File: src/rtl/aha_sram_ctrl_pkg.sv
// Shared definitions for the AHA AHB-Lite SRAM controller.
//   - AHB HTRANS / HSIZE encodings
//   - SRAM_DW: SRAM macro data width (64)
//   - err_state_e: error-response FSM states (used when AHA_SRAM_CTRL_ERR_EN is defined)
//   - byte_mask(): 8-bit SRAM byte-lane mask for an AHB transfer
package aha_sram_ctrl_pkg;

  localparam int SRAM_DW = 64;

  typedef enum logic [1:0] {
    HTRANS_IDLE   = 2'b00,
    HTRANS_BUSY   = 2'b01,
    HTRANS_NONSEQ = 2'b10,
    HTRANS_SEQ    = 2'b11
  } htrans_e;

  typedef enum logic [2:0] {
    HSIZE_BYTE = 3'd0,
    HSIZE_HALF = 3'd1,
    HSIZE_WORD = 3'd2
  } hsize_e;

  typedef enum logic [1:0] {
    ERR_IDLE   = 2'd0,
    ERR_FIRST  = 2'd1,
    ERR_SECOND = 2'd2
  } err_state_e;

  // Lane mask of the transfer, placed at byte lane addr_lo of the 64-bit word.
  // Callers pass an already size-aligned addr_lo.
  function automatic logic [7:0] byte_mask(input logic [2:0] hsize,
                                           input logic [2:0] addr_lo);
    logic [7:0] base;
    case (hsize)
      HSIZE_BYTE: base = 8'h01;
      HSIZE_HALF: base = 8'h03;
      default:    base = 8'h0F;
    endcase
    return base << addr_lo;
  endfunction

endpackage

File: src/rtl/aha_sram_wbuf.sv
// One-entry write buffer with read-merge.
// Ports:
//   clk_i, rst_i       clock, synchronous active-high reset (discards the entry)
//   capture_i          load addr/mask/data and mark valid (wins over drain)
//   drain_i            entry is being written to SRAM this cycle; clear valid
//   addr_i/mask_i/data_i  entry contents to capture
//   rd_addr_i          word address of the read in its data phase
//   q_i                raw SRAM read data
//   merged_o           q_i with buffered bytes substituted on an address hit
//   buf_valid_o, buf_addr_o, buf_mask_o, buf_data_o  entry state for the drain path
module aha_sram_wbuf
  import aha_sram_ctrl_pkg::*;
#(
  parameter int WAW = 12
) (
  input  logic               clk_i,
  input  logic               rst_i,
  input  logic               capture_i,
  input  logic               drain_i,
  input  logic [WAW-1:0]     addr_i,
  input  logic [7:0]         mask_i,
  input  logic [SRAM_DW-1:0] data_i,
  input  logic [WAW-1:0]     rd_addr_i,
  input  logic [SRAM_DW-1:0] q_i,
  output logic [SRAM_DW-1:0] merged_o,
  output logic               buf_valid_o,
  output logic [WAW-1:0]     buf_addr_o,
  output logic [7:0]         buf_mask_o,
  output logic [SRAM_DW-1:0] buf_data_o
);

  logic               buf_valid_q;
  logic [WAW-1:0]     buf_addr_q;
  logic [7:0]         buf_mask_q;
  logic [SRAM_DW-1:0] buf_data_q;
  logic               hit;

  always_ff @(posedge clk_i) begin
    if (rst_i) begin
      buf_valid_q <= 1'b0;
      buf_addr_q  <= '0;
      buf_mask_q  <= '0;
      buf_data_q  <= '0;
    end else if (capture_i) begin
      buf_valid_q <= 1'b1;
      buf_addr_q  <= addr_i;
      buf_mask_q  <= mask_i;
      buf_data_q  <= data_i;
    end else if (drain_i) begin
      buf_valid_q <= 1'b0;
    end
  end

  // The entry stays valid through its drain cycle, so a read issued before the
  // drain still picks up the newer bytes here.
  always_comb begin
    merged_o = q_i;
    hit      = buf_valid_q && (buf_addr_q == rd_addr_i);
    for (int b = 0; b < 8; b++) begin
      if (hit && buf_mask_q[b]) merged_o[b*8 +: 8] = buf_data_q[b*8 +: 8];
    end
  end

  assign buf_valid_o = buf_valid_q;
  assign buf_addr_o  = buf_addr_q;
  assign buf_mask_o  = buf_mask_q;
  assign buf_data_o  = buf_data_q;

endmodule

File: src/rtl/aha_ahb_sram_ctrl.sv
// Zero-wait-state AHB-Lite slave in front of a 4K x 64 SRAM macro.
// Reads issue to the SRAM in the AHB address phase; writes land in a one-entry
// buffer that drains in the next cycle without an accepted read.
// Optional macro AHA_SRAM_CTRL_ERR_EN: illegal size / misaligned transfers get a
// two-cycle ERROR response; otherwise sizes > word act as word and the low
// address bits are aligned down.
// Ports:
//   CLK, RESET                       clock, synchronous active-high reset
//   HSEL, HADDR, HTRANS, HWRITE, HSIZE, HWDATA, HREADY   AHB-Lite slave inputs
//   HREADYOUT, HRESP, HRDATA         AHB-Lite slave outputs
//   SRAM_CEn, SRAM_WEn, SRAM_A, SRAM_D  SRAM macro controls (active low)
//   SRAM_Q                           SRAM read data, one cycle after CEn low
// Handshake: a transfer is taken when HSEL & HTRANS[1] & HREADY; its data phase
// is the following cycle and completes there unless HREADYOUT is low.
module aha_ahb_sram_ctrl
  import aha_sram_ctrl_pkg::*;
#(
  parameter int AW = 15,
  parameter int DW = 32
) (
  input  logic            CLK,
  input  logic            RESET,
  input  logic            HSEL,
  input  logic [AW-1:0]   HADDR,
  input  logic [1:0]      HTRANS,
  input  logic            HWRITE,
  input  logic [2:0]      HSIZE,
  input  logic [DW-1:0]   HWDATA,
  input  logic            HREADY,
  output logic            HREADYOUT,
  output logic            HRESP,
  output logic [DW-1:0]   HRDATA,
  output logic            SRAM_CEn,
  output logic [7:0]      SRAM_WEn,
  output logic [AW-4:0]   SRAM_A,
  output logic [2*DW-1:0] SRAM_D,
  input  logic [2*DW-1:0] SRAM_Q
);

  localparam int WAW = AW - 3;

  logic           accept, bad, xfer_ok, rd_accept, wr_accept, drain;
  logic [2:0]     addr_lo;
  logic [7:0]     mask;
  logic           rd_pending_q, rd_hi_q, wr_pending_q;
  logic [WAW-1:0] rd_addr_q, wr_addr_q;
  logic [7:0]     wr_mask_q;
  logic [2*DW-1:0] merged, buf_data;
  logic           buf_valid;
  logic [WAW-1:0] buf_addr;
  logic [7:0]     buf_mask;

  assign accept = HSEL & HTRANS[1] & HREADY & ~RESET;

`ifdef AHA_SRAM_CTRL_ERR_EN
  assign addr_lo = HADDR[2:0];
  assign bad     = (HSIZE > 3'd2) ||
                   ((HSIZE == 3'd1) && HADDR[0]) ||
                   ((HSIZE == 3'd2) && (HADDR[1:0] != 2'b00));
  assign mask    = byte_mask(HSIZE, addr_lo);
`else
  logic [2:0] eff_size;
  always_comb begin
    eff_size = (HSIZE > 3'd2) ? HSIZE_WORD : HSIZE;
    case (eff_size)
      HSIZE_HALF: addr_lo = {HADDR[2:1], 1'b0};
      HSIZE_WORD: addr_lo = {HADDR[2], 2'b00};
      default:    addr_lo = HADDR[2:0];
    endcase
  end
  assign bad  = 1'b0;
  assign mask = byte_mask(eff_size, addr_lo);
`endif

  assign xfer_ok   = accept & ~bad;
  assign rd_accept = xfer_ok & ~HWRITE;
  assign wr_accept = xfer_ok & HWRITE;
  // A read owns the SRAM port; during reset nothing reaches the macro.
  assign drain     = buf_valid & ~rd_accept & ~RESET;

  always_ff @(posedge CLK) begin
    if (RESET) begin
      rd_pending_q <= 1'b0;
      rd_hi_q      <= 1'b0;
      rd_addr_q    <= '0;
      wr_pending_q <= 1'b0;
      wr_addr_q    <= '0;
      wr_mask_q    <= '0;
    end else begin
      rd_pending_q <= rd_accept;
      wr_pending_q <= wr_accept;
      if (rd_accept) begin
        rd_addr_q <= HADDR[AW-1:3];
        rd_hi_q   <= HADDR[2];
      end
      if (wr_accept) begin
        wr_addr_q <= HADDR[AW-1:3];
        wr_mask_q <= mask;
      end
    end
  end

  // The write address phase never carries a read, so the entry has always
  // drained before this capture: no stall is needed.
  aha_sram_wbuf #(.WAW(WAW)) u_wbuf (
    .clk_i       (CLK),
    .rst_i       (RESET),
    .capture_i   (wr_pending_q),
    .drain_i     (drain),
    .addr_i      (wr_addr_q),
    .mask_i      (wr_mask_q),
    .data_i      ({HWDATA, HWDATA}),
    .rd_addr_i   (rd_addr_q),
    .q_i         (SRAM_Q),
    .merged_o    (merged),
    .buf_valid_o (buf_valid),
    .buf_addr_o  (buf_addr),
    .buf_mask_o  (buf_mask),
    .buf_data_o  (buf_data)
  );

  always_comb begin
    SRAM_CEn = 1'b1;
    SRAM_WEn = 8'hFF;
    SRAM_A   = buf_addr;
    SRAM_D   = buf_data;
    if (rd_accept) begin
      SRAM_CEn = 1'b0;
      SRAM_A   = HADDR[AW-1:3];
    end else if (drain) begin
      SRAM_CEn = 1'b0;
      SRAM_WEn = ~buf_mask;
    end
  end

  always_comb begin
    HRDATA = '0;
    if (rd_pending_q && !RESET) HRDATA = rd_hi_q ? merged[2*DW-1:DW] : merged[DW-1:0];
  end

`ifdef AHA_SRAM_CTRL_ERR_EN
  err_state_e err_state_q, err_state_d;

  always_ff @(posedge CLK) begin
    if (RESET) err_state_q <= ERR_IDLE;
    else       err_state_q <= err_state_d;
  end

  always_comb begin
    err_state_d = err_state_q;
    HREADYOUT   = 1'b1;
    HRESP       = 1'b0;
    case (err_state_q)
      ERR_IDLE: if (accept && bad) err_state_d = ERR_FIRST;
      ERR_FIRST: begin
        HREADYOUT   = 1'b0;
        HRESP       = 1'b1;
        err_state_d = ERR_SECOND;
      end
      ERR_SECOND: begin
        HRESP       = 1'b1;
        err_state_d = (accept && bad) ? ERR_FIRST : ERR_IDLE;
      end
      default: err_state_d = ERR_IDLE;
    endcase
  end
`else
  assign HREADYOUT = 1'b1;
  assign HRESP     = 1'b0;
`endif

endmodule

File: config.mk
export PLATFORM = asap7
export DESIGN_NAME = aha_ahb_sram_ctrl
export DESIGN_NICKNAME = d
export VERILOG_FILES = /design/src/rtl/aha_sram_ctrl_pkg.sv /design/src/rtl/aha_sram_wbuf.sv /design/src/rtl/aha_ahb_sram_ctrl.sv
export SDC_FILE = /design/constraint.sdc
export NUM_CORES = 1
export LEC_CHECK = 0
export ABC_AREA = 0
export BUFFER_PORTS_ARGS = -buffer_cell BUFx2_ASAP7_75t_R
export CAP_MARGIN = 20
export CELL_PAD_IN_SITES_DETAIL_PLACEMENT = 0
export CELL_PAD_IN_SITES_GLOBAL_PLACEMENT = 1
export CORE_MARGIN = 2
export CORE_UTILIZATION = 34
export CORNER = BC
export CTS_CLUSTER_DIAMETER = 8
export DETAILED_ROUTE_END_ITERATION = 8
export GPL_ROUTABILITY_DRIVEN = 0
export HOLD_SLACK_MARGIN = 5.0
export MAX_ROUTING_LAYER = M5
export PLACE_DENSITY = 0.82
export SLEW_MARGIN = 30
export SYNTH_ARGS = -nofsm -noshare
export SYNTH_HDL_FRONTEND = slang
export SYNTH_SLANG_ARGS = --single-unit
File: constraint.sdc
# times in ps, capacitances in fF
create_clock -name CLK -period 260 [get_ports CLK]
set_input_delay 52 -clock CLK [delete_from_list [all_inputs] [get_ports CLK]]
set_output_delay 52 -clock CLK [all_outputs]
set_load 10 [all_outputs]
; After elaboration in Yosys (flattened, before gate mapping)
; Cells that the tools add are included.
[op_classes]
order_cmp = 1
eq_ne = 3
shift = 1
n_mux = 20
bitwise_logic = 11
reduce_logical = 13
[op_table]
columns = op, count
row1 = 2-to-1 mux 8 bit, 10
row2 = 2-to-1 mux 32 bit, 2
row3 = == test 12 bit, 1
row4 = 2-to-1 mux 12 bit, 1
row5 = logical AND 1 bit, 10
row6 = inverter 8 bit, 1
row7 = case mux 4 bit (2 select lines), 1
row8 = left shift 4 x 3 -> 8 bit, 1
row9 = bitwise AND 1 bit, 7
row10 = 2-to-1 mux 1 bit, 4
row11 = case mux 2 bit (2 select lines), 1
row12 = "== test 3 x 1 -> 1 bit, second input constant", 1
row13 = "== test 3 x 2 -> 1 bit, second input constant", 1
row14 = "greater-than comparator 3 x 2 -> 1 bit, second input constant", 1
row15 = logical NOT 3 bit, 1
row16 = 2-to-1 mux 3 bit, 1
row17 = inverter 1 bit, 3
row18 = nonzero test 2 bit, 1
row19 = logical NOT 1 bit, 1
[totals]
regBits = 120
in_bits = 121
word_cells = 59

; Depth between registers and ports, before layout
; Gate-level depths: netlist (run 1).
[logic_depth]
depth_word = 9
ltp_mapped = 8

; By module
; A second synthesis (run 1) with hierarchy kept.
[unflattened]
cells_unflattened = 927
area_unflattened_um2 = 106.405
[by_module_without_submodules]
columns = module, n_inst, cells_each, area_each_um2, seq_area_each_um2
row1 = aha_sram_wbuf, 1, 611, 71.734, 24.786
row2 = aha_ahb_sram_ctrl, 1, 316, 34.671, 10.206

; Worst setup path after synthesis (run 1)
; Ideal clock, no wire load.
[synth_timing]
kind = reg2out
from = reg u_wbuf.buf_addr_q[2], in the netlist u_wbuf.buf_addr_o[2]
to = out HRDATA[29]
t_arrival_ps = 240.6
required_ps = 208.0
setup_slack_ps = -32.6
stages_incl_launch_ff = 9
n_path_buf = 2
cell_sequence = DFFHQNx1 XOR2x1 OR3x1 OR4x2 BUFx6f OR3x2 BUFx6f AO32x1 OA21x2
[synth_via]
elab_chain_cells = 6
elab_cells_between_ends = 8
classes_between = 1 x eq/ne / 4 x mux / 3 x reduce/logical
[synth_rtl]
columns = item, line_no
row1 = start: declaration, aha_sram_wbuf.sv:33  ; logic [WAW-1:0] buf_addr_q;
row2 = start signal: assignment, aha_sram_wbuf.sv:46  ; buf_addr_q <= addr_i;
row3 = == test 12 bit *, aha_sram_wbuf.sv:58  ; hit = buf_valid_q && (buf_addr_q == rd_addr_i);
row4 = logical AND 1 bit *, aha_sram_wbuf.sv:58
row5 = logical AND 1 bit, aha_sram_wbuf.sv:60  ; if (hit && buf_mask_q[b]) merged_o[b*8 +: 8] = buf_data_q[b*8 +: 8];
row6 = 2-to-1 mux 8 bit, aha_sram_wbuf.sv:60
row7 = 2-to-1 mux 32 bit * (2 in a row), aha_ahb_sram_ctrl.sv:138  ; if (rd_pending_q && !RESET) HRDATA = rd_hi_q ? merged[2*DW-1:DW] : merged[DW-1:0];
row8 = end: declaration, aha_ahb_sram_ctrl.sv:32  ; output logic [DW-1:0] HRDATA,
; Every way passes the cells marked *; elsewhere a longest branch is shown, timed or not.

; Final worst setup path (run 1)
[layout_timing]
from = reg u_wbuf.buf_addr_q[2], in the netlist u_wbuf.buf_addr_o[2]
to = out HRDATA[22]
; The elaborated chain is that of the path after synthesis.

==> metrics.yaml, run 1 <==
floorplanning:
  core_sq_um: 232
  initial_utilization: 0.350
  ios: 240
  die_w_um: 19.4
  die_h_um: 19.4
  die-area_sq_um: 378
  rows: 56
sta:
  worstMarginPinSlew_ps: 142
  min_period_over_period: 1.35
  rsz0062_at_grt: "true"
  report.final.hold_viol_count: 0
  finalSetupViolCount: 35
  finalMaxSlewViolations: 0
  fin_worst_hold_slack_ps: 18.7
  fin_worst_skew_ps: 3.10
  maxSlewHeadroom: 0.557
  finalWorstSetupSlack_ps: -90.1
  period_minus_slack_ps: 350
  fmax_mhz: 2860
cells_and_area:
  design_area_sq_um: 108
  drive_above_1_share: 0.590
  multi_input_area_sq_um: 46.4
  nets: 1032
  antennaDiodeCount: 0
  fillCellCount: 1207
  area_growth_pct: 33.7
  ff_latch_area_sq_um: 25.7
detailed_routing:
  drc_errors: 0
  wire_per_inst_um: 2.34
  routed_wl_mm: 2.40
  ant_nets: 0
  vias: 7024
  wl_m2_um: 954
  vias_per_cell: 6.83
  drtIter0Drc: 134
  wl_m4_um: 215
  dr_wl_m3_mm: 1.04
  drtPass1Iterations: 4
grt:
  grt_util_all_layers: 0.0963
  grt_max_degree: 71
  grt_pass1_vias: 6445
  gr-total-overflow: 0
  grt_pass1_wl_mm: 3.61
run:
  cap_violations: 0
yosys:
  yosysSeqAreaShare: 0.317
  syn_area_sq_um: 81.1
  ys_warn_count: 1
  post_synth_inst_count: 682
  ys_types: 33
  syn_nets: 803
  synth-seq-cells: 88
  synth_area_per_cell_sq_um: 0.119
power:
  p_per_area_nw_per_um2: 9860
  peakVddDrop_v: 0.00306
  p_switching_mw: 0.337
  clockPowerShare: 0.293
  switching_share: 0.316
  pwr-share-comb: 0.211
  pwr-share-seq: 0.496
  p_int_mw: 0.732
  p_leak_nw: 81.5
place:
  dpl.hpwl_mm: 1.84
  dpl_cell_area_sq_um: 103
  io_buffers: 236
critical_path:
  end_kind: "output port"
  cp_data_required_time_ps: 208
  cp_data_arrival_time_ps: 298
  cp_max_fo: 8
  worstSetupPathType: "reg2out"
  crit_path_start_kind: "flop"
clock_tree:
  cts_num_sinks: 88
  worstSkewPairLatency_ps: 49
  root_buffer: "BUFx4"
  cts_buffers: 9
  htree_levels: 3
  clkTransAtPathRegs_ps: 24
  cts_tree: "done"
  clock_path_buffers: 2
  holdBufCountCts: 0
outcome:
  violations: "setup timing"
  status: "complete, but fails checks"
worst_hold_path:
  worst_hold_path_type: "in2reg"
-- placed cells by master, fill, tap and decap left out, types with 2 or more instances in the layout --
cell type / instances
BUFx4f: 2
OR3x1: 6
OA211x2: 65
OR5x1: 32
BUFx4: 9
NOR2x1: 12
XNOR2x2: 2
INVx3: 2
INVx1: 67
AO21x1: 18
OAI21x1: 33
OR3x2: 6
OA21x2: 40
OR2x6: 7
NAND2x1: 55
AO32x1: 32
OAI22x1: 5
CKINVDCx5p33: 2
BUFx6f: 48
AOI211x1: 11
BUFx3: 78
NOR2x2: 8
DFFHQNx1: 87
BUFx2: 186
OR4x2: 2
OR2x2: 34
AND2x2: 38
XOR2x2: 3
AOI21x1: 12
-- cell usage after synthesis (all sizes together) --
library cell	number	share of area
AOI21	12	0.017
BUF	96	0.089
AO222	1	0.0022
AOI211	11	0.024
OR3	12	0.013
AO21	18	0.019
AOI22	1	0.0018
NOR2	20	0.022
NAND2	56	0.060
OR5	32	0.046
OR2	41	0.044
TIEHI	1	0.00054
DFFHQN	88	0.32
TIELO	1	0.00054
INV	68	0.037
AND2	38	0.041
OR4	2	0.0027
AO221	1	0.0018
AO22	1	0.0016
AND4	1	0.0013
XOR2	4	0.0081
OA21	40	0.050
OAI22	5	0.0090
AO32	32	0.046
XNOR2	2	0.0040
OAI21	33	0.047
OA211	65	0.094
-- layer usage --
layer / global-route usage / share of wire / up-vias
M1: - / - / 2823
M2: 0.165 / 0.40 / 3636
M3: 0.131 / 0.43 / 404
M4: 0.0292 / 0.090 / 161
M5: 0.0389 / 0.080 / 0
M6: - / 0 / 0
M7: - / 0 / -
-- worst max-delay path: stages (launching register included) --
cell	delay [ps]
DFFHQNx1	45
XOR2x1	21
OR3x1	22
OR4x2	41
BUFx6f	20
OR3x2	33
AO32x1	26
OA21x2	18
BUFx6f	16
-- repair_timing --
action / in CTS / in global routing
setup buffers: 2 / 0
gates resized for setup: 108 / 25
endpoints found under the setup margin: 46 / 51
pin swaps: 46 / 18
-- path summary, 6_finish.rpt --
path                         from                     to  slack (ps)  depth (start not counted)
min reg2reg          rd_addr_q[9]           rd_addr_q[9]          45                          1
max          u_wbuf.buf_addr_o[2]             HRDATA[22]         -90                          8
min                     HWDATA[8]  u_wbuf.buf_data_o[40]          19                          2
max reg2reg          wr_pending_q  u_wbuf.buf_data_o[37]          97                          3
-- flip-flops by register name, summed over array words and instances (netlist names), 8 cells and up --
| name | cells |
|---|---|
| u_wbuf.buf_mask_o | 8 |
| wr_mask_q | 8 |
| u_wbuf.buf_addr_o | 12 |
| u_wbuf.buf_data_o | 32 |
| wr_addr_q | 12 |
| rd_addr_q | 12 |
-- power by group through the flow --
stage	Clock [mW]	Sequential [mW]	Combinational [mW]
final	0.313	0.531	0.226
after global placement	0	0.552	0.216
after detailed placement	0	0.552	0.217
after CTS	0.318	0.531	0.224
after global routing	0.334	0.532	0.234
after floorplan	0	0.552	0.145
-- final cells by class --
type	count	area share
Multi-Input combinational cell	428	0.428
Sequential cell	88	0.237
Tie cell	2	0.000807
Tap cell	112	0.0301
Timing Repair Buffer	314	0.256
Inverter	68	0.0276
Clock inverter	6	0.0114
Clock buffer	10	0.00915
-- per-stage QoR --
stage | util | worst slack (ps) | TNS, ps | cells | power, mW
final | 0.467 | -90.1 | -2810 | 1028 | 1.07
after global routing | 0.467 | -97.8 | -3053 | 1028 | 1.10
after CTS | 0.464 | -90.5 | -2810 | 1028 | 1.07
after detailed placement | 0.443 | -47.4 | -1465 | 1010 | 0.769
after global placement | 0.443 | -45.7 | -1425 | 1010 | 0.768
after floorplan | - | -32.1 | -767 | 682 | 0.697
-- cell families (layout without fill, tap and decap cells) --
group,after synthesis,in the layout,synth area share
AO/OA/AOI/OAI,220,220,0.314
AND/OR/NAND/NOR,202,202,0.230
XOR/XNOR,6,6,0.0121
flip-flops,88,88,0.317
other,2,2,0.00108
buffers and inverters,164,398,0.126
(Power assumes the default switching activity.)
==> run 2: changes to the inputs <==
- CORE_UTILIZATION: 34 -> 41
- PLACE_DENSITY: 0.82 -> 0.92
- clock period: 260 -> 440 ps (I/O delays scaled with it)
==> metrics.yaml, run 2 (synthesized netlist as in run 1, its figures left out) <==
outcome:
  status: "finished, final reports clean"
floorplanning:
  rows: 51  # -8.9%
  core_sq_um: 193  # -17%
  die_w_um: 18.1  # -7.1%
  die_h_um: 18.1  # -7.1%
  ios: 240  # unchanged
  die-area_sq_um: 326  # -14%
  initial_utilization: 0.421  # +0.0713
sta:
  fin_worst_skew_ps: 2.85  # -0.247 ps
  worstMarginPinSlew_ps: 177  # +35.1 ps
  maxSlewHeadroom: 0.447  # -0.110
  rsz0062_at_grt: "false"
  fin_worst_hold_slack_ps: 40.5  # +21.7 ps
  report.final.hold_viol_count: 0  # unchanged
  min_period_over_period: 0.963
  finalSetupViolCount: 0  # -100%
  finalSetupTns_ps: 0  # +2810 ps
  finalWorstSetupSlack_ps: 16.2  # +106 ps
  fmax_mhz: 2360
  finalMaxSlewViolations: 0  # unchanged
  period_minus_slack_ps: 424
power:
  p_total_mw: 0.644  # -40%
  peakVddDrop_v: 0.00300  # -1.8%
  p_per_area_nw_per_um2: 6620  # -33%
  p_leak_nw: 64.0  # -21%
clock_tree:
  worstSkewPairLatency_ps: 49  # about the same
  cts_num_sinks: 88  # unchanged
  clock_path_buffers: 2  # unchanged
  clkTransAtPathRegs_ps: 21  # -4 ps
  cts_buffers: 9  # unchanged
  cts_tree: "done"
  root_buffer: "BUFx4"
  htree_levels: 3  # unchanged
grt:
  grt_pass1_wl_mm: 3.31  # -8.1%
  grt_max_degree: 71  # unchanged
  use_m4: 0.0346  # +0.00546
  grt_pass1_vias: 6247  # -3.1%
  m2_usage: 0.177  # +0.0114
  gr-total-overflow: 0  # unchanged
  m3_usage: 0.141  # +0.00993
  grt_util_all_layers: 0.103  # +0.00640
  busiest_layer: "M2"
critical_path:
  slowest_delay_ps: 49  # +4 ps
  crit_family: "simple AND/OR/NAND/NOR gates"
  crit_path_start_kind: "flop"
  end_kind: "output port"
  critPathSlowestCell: "DFFHQNx1"
  cp_data_required_time_ps: 352  # +144 ps
  path_cells: "XOR2x2 > AO221x1 > OR4x2 > BUFx3 > OR3x1 > AO32x1 > OA21x2 > BUFx2"
  cp_max_fo: 15  # +7
  worstSetupPathType: "reg2out"
  cp_num_buf_inv: 2  # unchanged
  cp_data_arrival_time_ps: 336  # +38 ps
place:
  dpl_cell_area_sq_um: 95.2  # -7.2%
  dp.cells: 936  # -7.3%
  dpl.hpwl_mm: 1.69  # -7.9%
  place_ws_ps: 55.2  # +103 ps
  io_buffers: 236  # unchanged
detailed_routing:
  drtPass1Iterations: 4  # unchanged
  ant_nets: 0  # unchanged
  drc_errors: 0  # unchanged
  drtIter0Drc: 209  # +56%
  wire_per_inst_um: 2.32  # -0.59%
  vias: 6634  # -5.6%
  routed_wl_mm: 2.21  # -8.0%
  vias_per_cell: 6.98  # +2.1%
cells_and_area:
  area_growth_pct: 19.9
  final_common_cell: "BUFx2"
  fillCellCount: 1067  # -12%
  ff_latch_area_sq_um: 25.7  # unchanged
  instances_no_fill: 951  # -7.5%
  nets: 966  # -6.4%
  antennaDiodeCount: 0  # unchanged
  design_area_sq_um: 97.2  # -10%
  multi_input_area_sq_um: 45.2  # -2.5%
  largest_reg_flops: 32  # unchanged
  utilization: 0.505  # +0.0374
  drive_above_1_share: 0.543  # -0.0465
  layout_common_cells: "BUFx2, DFFHQNx1, INVx1"
worst_hold_path:
  worst_hold_path_type: "reg2reg"
run:
  cap_violations: 0  # unchanged
-- run 2: cell count changes in the layout (fill, tap and decap cells not counted), moves of 7 or more --
cell | previous run | this run
NOR2x1 | 12 | 20
OR2x2 | 34 | 41
OR2x6 | 7 | 0
BUFx2 | 186 | 238
NOR2x2 | 8 | 0
BUFx3 | 78 | 10
BUFx6f | 48 | 2
-- run 2: worst paths after layout --
path,startpoint,endpoint,slack [ps],cells past startpoint
max,u_wbuf.buf_addr_o[1],HRDATA[18],16,8
min,rd_addr_q[6],rd_addr_q[6],40,1
max reg2reg,wr_pending_q,u_wbuf.buf_addr_o[6],206,3
min reg2reg,rd_addr_q[6],rd_addr_q[6],40,1
-- run 2: cell type report --
| type | instances | share of cell area |
|---|---|---|
| clock buffers | 14 | 0.0190 |
| clock inverters | 1 | 0.000750 |
| inverters | 68 | 0.0307 |
| multi-input cells | 428 | 0.465 |
| flip-flops and latches | 88 | 0.264 |
| well taps | 102 | 0.0306 |
| tie cells | 2 | 0.000900 |
| repair buffers | 248 | 0.189 |
-- run 2: layer usage --
layer	wire (um)	vias up	part of all wire
M1	-	2691	-
M2	881	3399	0.40
M3	931	404	0.42
M4	227	140	0.10
M5	170	0	0.077
M6	0	0	0
M7	0	-	0
-- run 2: repair_timing --
action                                  4_1_cts  5_1_grt
resized for setup                             2        2
hold buffers                                  0        0
setup buffers                                 0        0
endpoints found under the setup margin       14       16
-- run 2: worst register-to-register path: stages, from the launching register on --
cell and delay [ps]:
DFFHQNx2 108, BUFx6f 66, NAND2x1 33, OA211x2 21
-- run 2: power by group --
group | internal, mW | switching, mW | total [mW]
combinational | 0.0496 | 0.0669 | 0.117
sequential | 0.309 | 0.00764 | 0.316
clock | 0.107 | 0.104 | 0.211
==> run 3: changes to the inputs <==
- REMOVE_ABC_BUFFERS: unset -> 1
==> metrics.yaml, run 3 (synthesized netlist as in run 1, its figures left out) <==
detailed_routing:
  drtPass1Iterations: 4  # unchanged
  wire_per_inst_um: 2.39  # +2.8%
  drtIter0Drc: 151  # -28%
  drc_errors: 0  # unchanged
  ant_nets: 0  # unchanged
  routed_wl_mm: 2.29  # +3.5%
  vias: 6854  # +3.3%
  vias_per_cell: 7.16  # +2.7%
cells_and_area:
  utilization: 0.508  # +0.00363
  ff_latch_area_sq_um: 25.7  # unchanged
  fillCellCount: 1026  # -3.8%
  nets: 971  # +0.52%
  drive_above_1_share: 0.545  # +0.00204
  area_growth_pct: 20.8
  largest_reg_flops: 32  # unchanged
  layout_common_cells: "BUFx2, DFFHQNx1, INVx1"
  final_common_cell: "BUFx2"
  instances_no_fill: 957  # +0.63%
  antennaDiodeCount: 0  # unchanged
  multi_input_area_sq_um: 45.3  # +0.23%
worst_hold_path:
  worst_hold_path_type: "reg2reg"
sta:
  worstMarginPinSlew_ps: 152  # -25.3 ps
  fin_worst_skew_ps: 3.36  # +0.511 ps
  fmax_mhz: 2360  # +0.15%
  period_minus_slack_ps: 423  # -0.629 ps
  finalWorstSetupSlack_ps: 16.9  # +0.629 ps
  maxSlewHeadroom: 0.526  # +0.0792
  min_period_over_period: 0.962  # -0.00143
  finalSetupTns_ps: 0  # unchanged
  finalSetupViolCount: 0  # unchanged
  finalMaxSlewViolations: 0  # unchanged
  rsz0062_at_grt: "false"
  report.final.hold_viol_count: 0  # unchanged
run:
  cap_violations: 0  # unchanged
clock_tree:
  cts_num_sinks: 88  # unchanged
  worstSkewPairLatency_ps: 50  # about the same
  root_buffer: "BUFx4"
  clock_path_buffers: 2  # unchanged
  cts_buffers: 9  # unchanged
  cts_tree: "done"
  htree_levels: 3  # unchanged
  clkTransAtPathRegs_ps: 23  # +3 ps
floorplanning:
  rows: 51  # unchanged
  die_h_um: 18.1  # unchanged
  ios: 240  # unchanged
  die-area_sq_um: 326  # unchanged
  die_w_um: 18.1  # unchanged
  initial_utilization: 0.421  # unchanged
  core_sq_um: 193  # unchanged
place:
  dpl.hpwl_mm: 1.68  # -0.82%
  place_ws_ps: 46.5  # -8.66 ps
  dp.cells: 937  # +0.11%
  io_buffers: 236  # unchanged
critical_path:
  path_cells: "XOR2x2 > AO221x1 > OR4x2 > BUFx6f > OR3x2 > AO32x1 > OA21x2 > BUFx2"
  crit_path_start_kind: "flop"
  cp_data_arrival_time_ps: 335  # about the same
  cp_data_required_time_ps: 352  # about the same
  worstSetupPathType: "reg2out"
  cp_max_fo: 16  # +1
  critPathSlowestCell: "DFFHQNx1"
  slowest_delay_ps: 49  # about the same
  end_kind: "output port"
grt:
  gr-total-overflow: 0  # unchanged
  grt_pass1_wl_mm: 3.41  # +2.9%
  grt_pass1_vias: 6385  # +2.2%
  grt_max_degree: 71  # unchanged
  grt_util_all_layers: 0.105  # +0.00217
power:
  p_leak_nw: 64.3  # +0.51%
  p_per_area_nw_per_um2: 6380  # -3.7%
  peakVddDrop_v: 0.00200  # -33%
  p_total_mw: 0.624  # -3.0%
outcome:
  status: "finished, final reports clean"
## run 3: metal layers
layer	up-vias	GRT usage	routed length, um
M7	-	-	0
M6	0	-	0
M5	0	0.0419	189
M4	147	0.0313	239
M3	474	0.138	948
M2	3529	0.187	908
M1	2704	-	-
## run 3: per-stage QoR
step / instance area [sq um] / hold slack [ps]
4_1_cts: 97.4 / 41.5
2_1_floorplan: 73.9 / 38.8
3_3_place_gp: 95.3 / 40.4
6_report: 97.9 / 41.2
3_5_place_dp: 95.3 / 40.7
5_1_grt: 97.9 / 42.8
## run 3: timing repair
item,CTS,global route
resized for setup,3,2
hold buffers,0,0
pin swaps,0,1
cloned,0,1
endpoints found under the setup margin,24,32
setup buffers,0,3
## run 3: worst paths after layout
path | startpoint | to | slack [ps] | depth (start not counted)
hold reg to reg | rd_addr_q[6] | rd_addr_q[6] | 41 | 1
setup reg to reg | wr_pending_q | u_wbuf.buf_data_o[58] | 230 | 3
hold / removal | rd_addr_q[6] | rd_addr_q[6] | 41 | 1
setup / recovery | u_wbuf.buf_addr_o[1] | HRDATA[19] | 17 | 8
## run 3: power by group
| part | switching (mW) | internal [mW] | leakage [nW] |
|---|---|---|---|
| Combinational | 0.0690 | 0.0535 | 48.6 |
| Clock | 0.122 | 0.0638 | 1.23 |
| Sequential | 0.00749 | 0.308 | 14.5 |
| Total | 0.199 | 0.426 | 64.3 |
## run 3: cell type report
type,instances,area share
clock inverters,6,0.0106
repair buffers,252,0.193
clock buffers,10,0.0101
multi-input cells,429,0.463
inverters,68,0.0305
well taps,102,0.0304
flip-flops and latches,88,0.262
tie cells,2,0.000894
## run 3: critical path: cells and delay by family (launching register included)
kind	cells	cell delay, ps
flops	1	49
xor+xnor	1	25
compound gates	3	77
simple gates	2	83
buf+inv	2	42
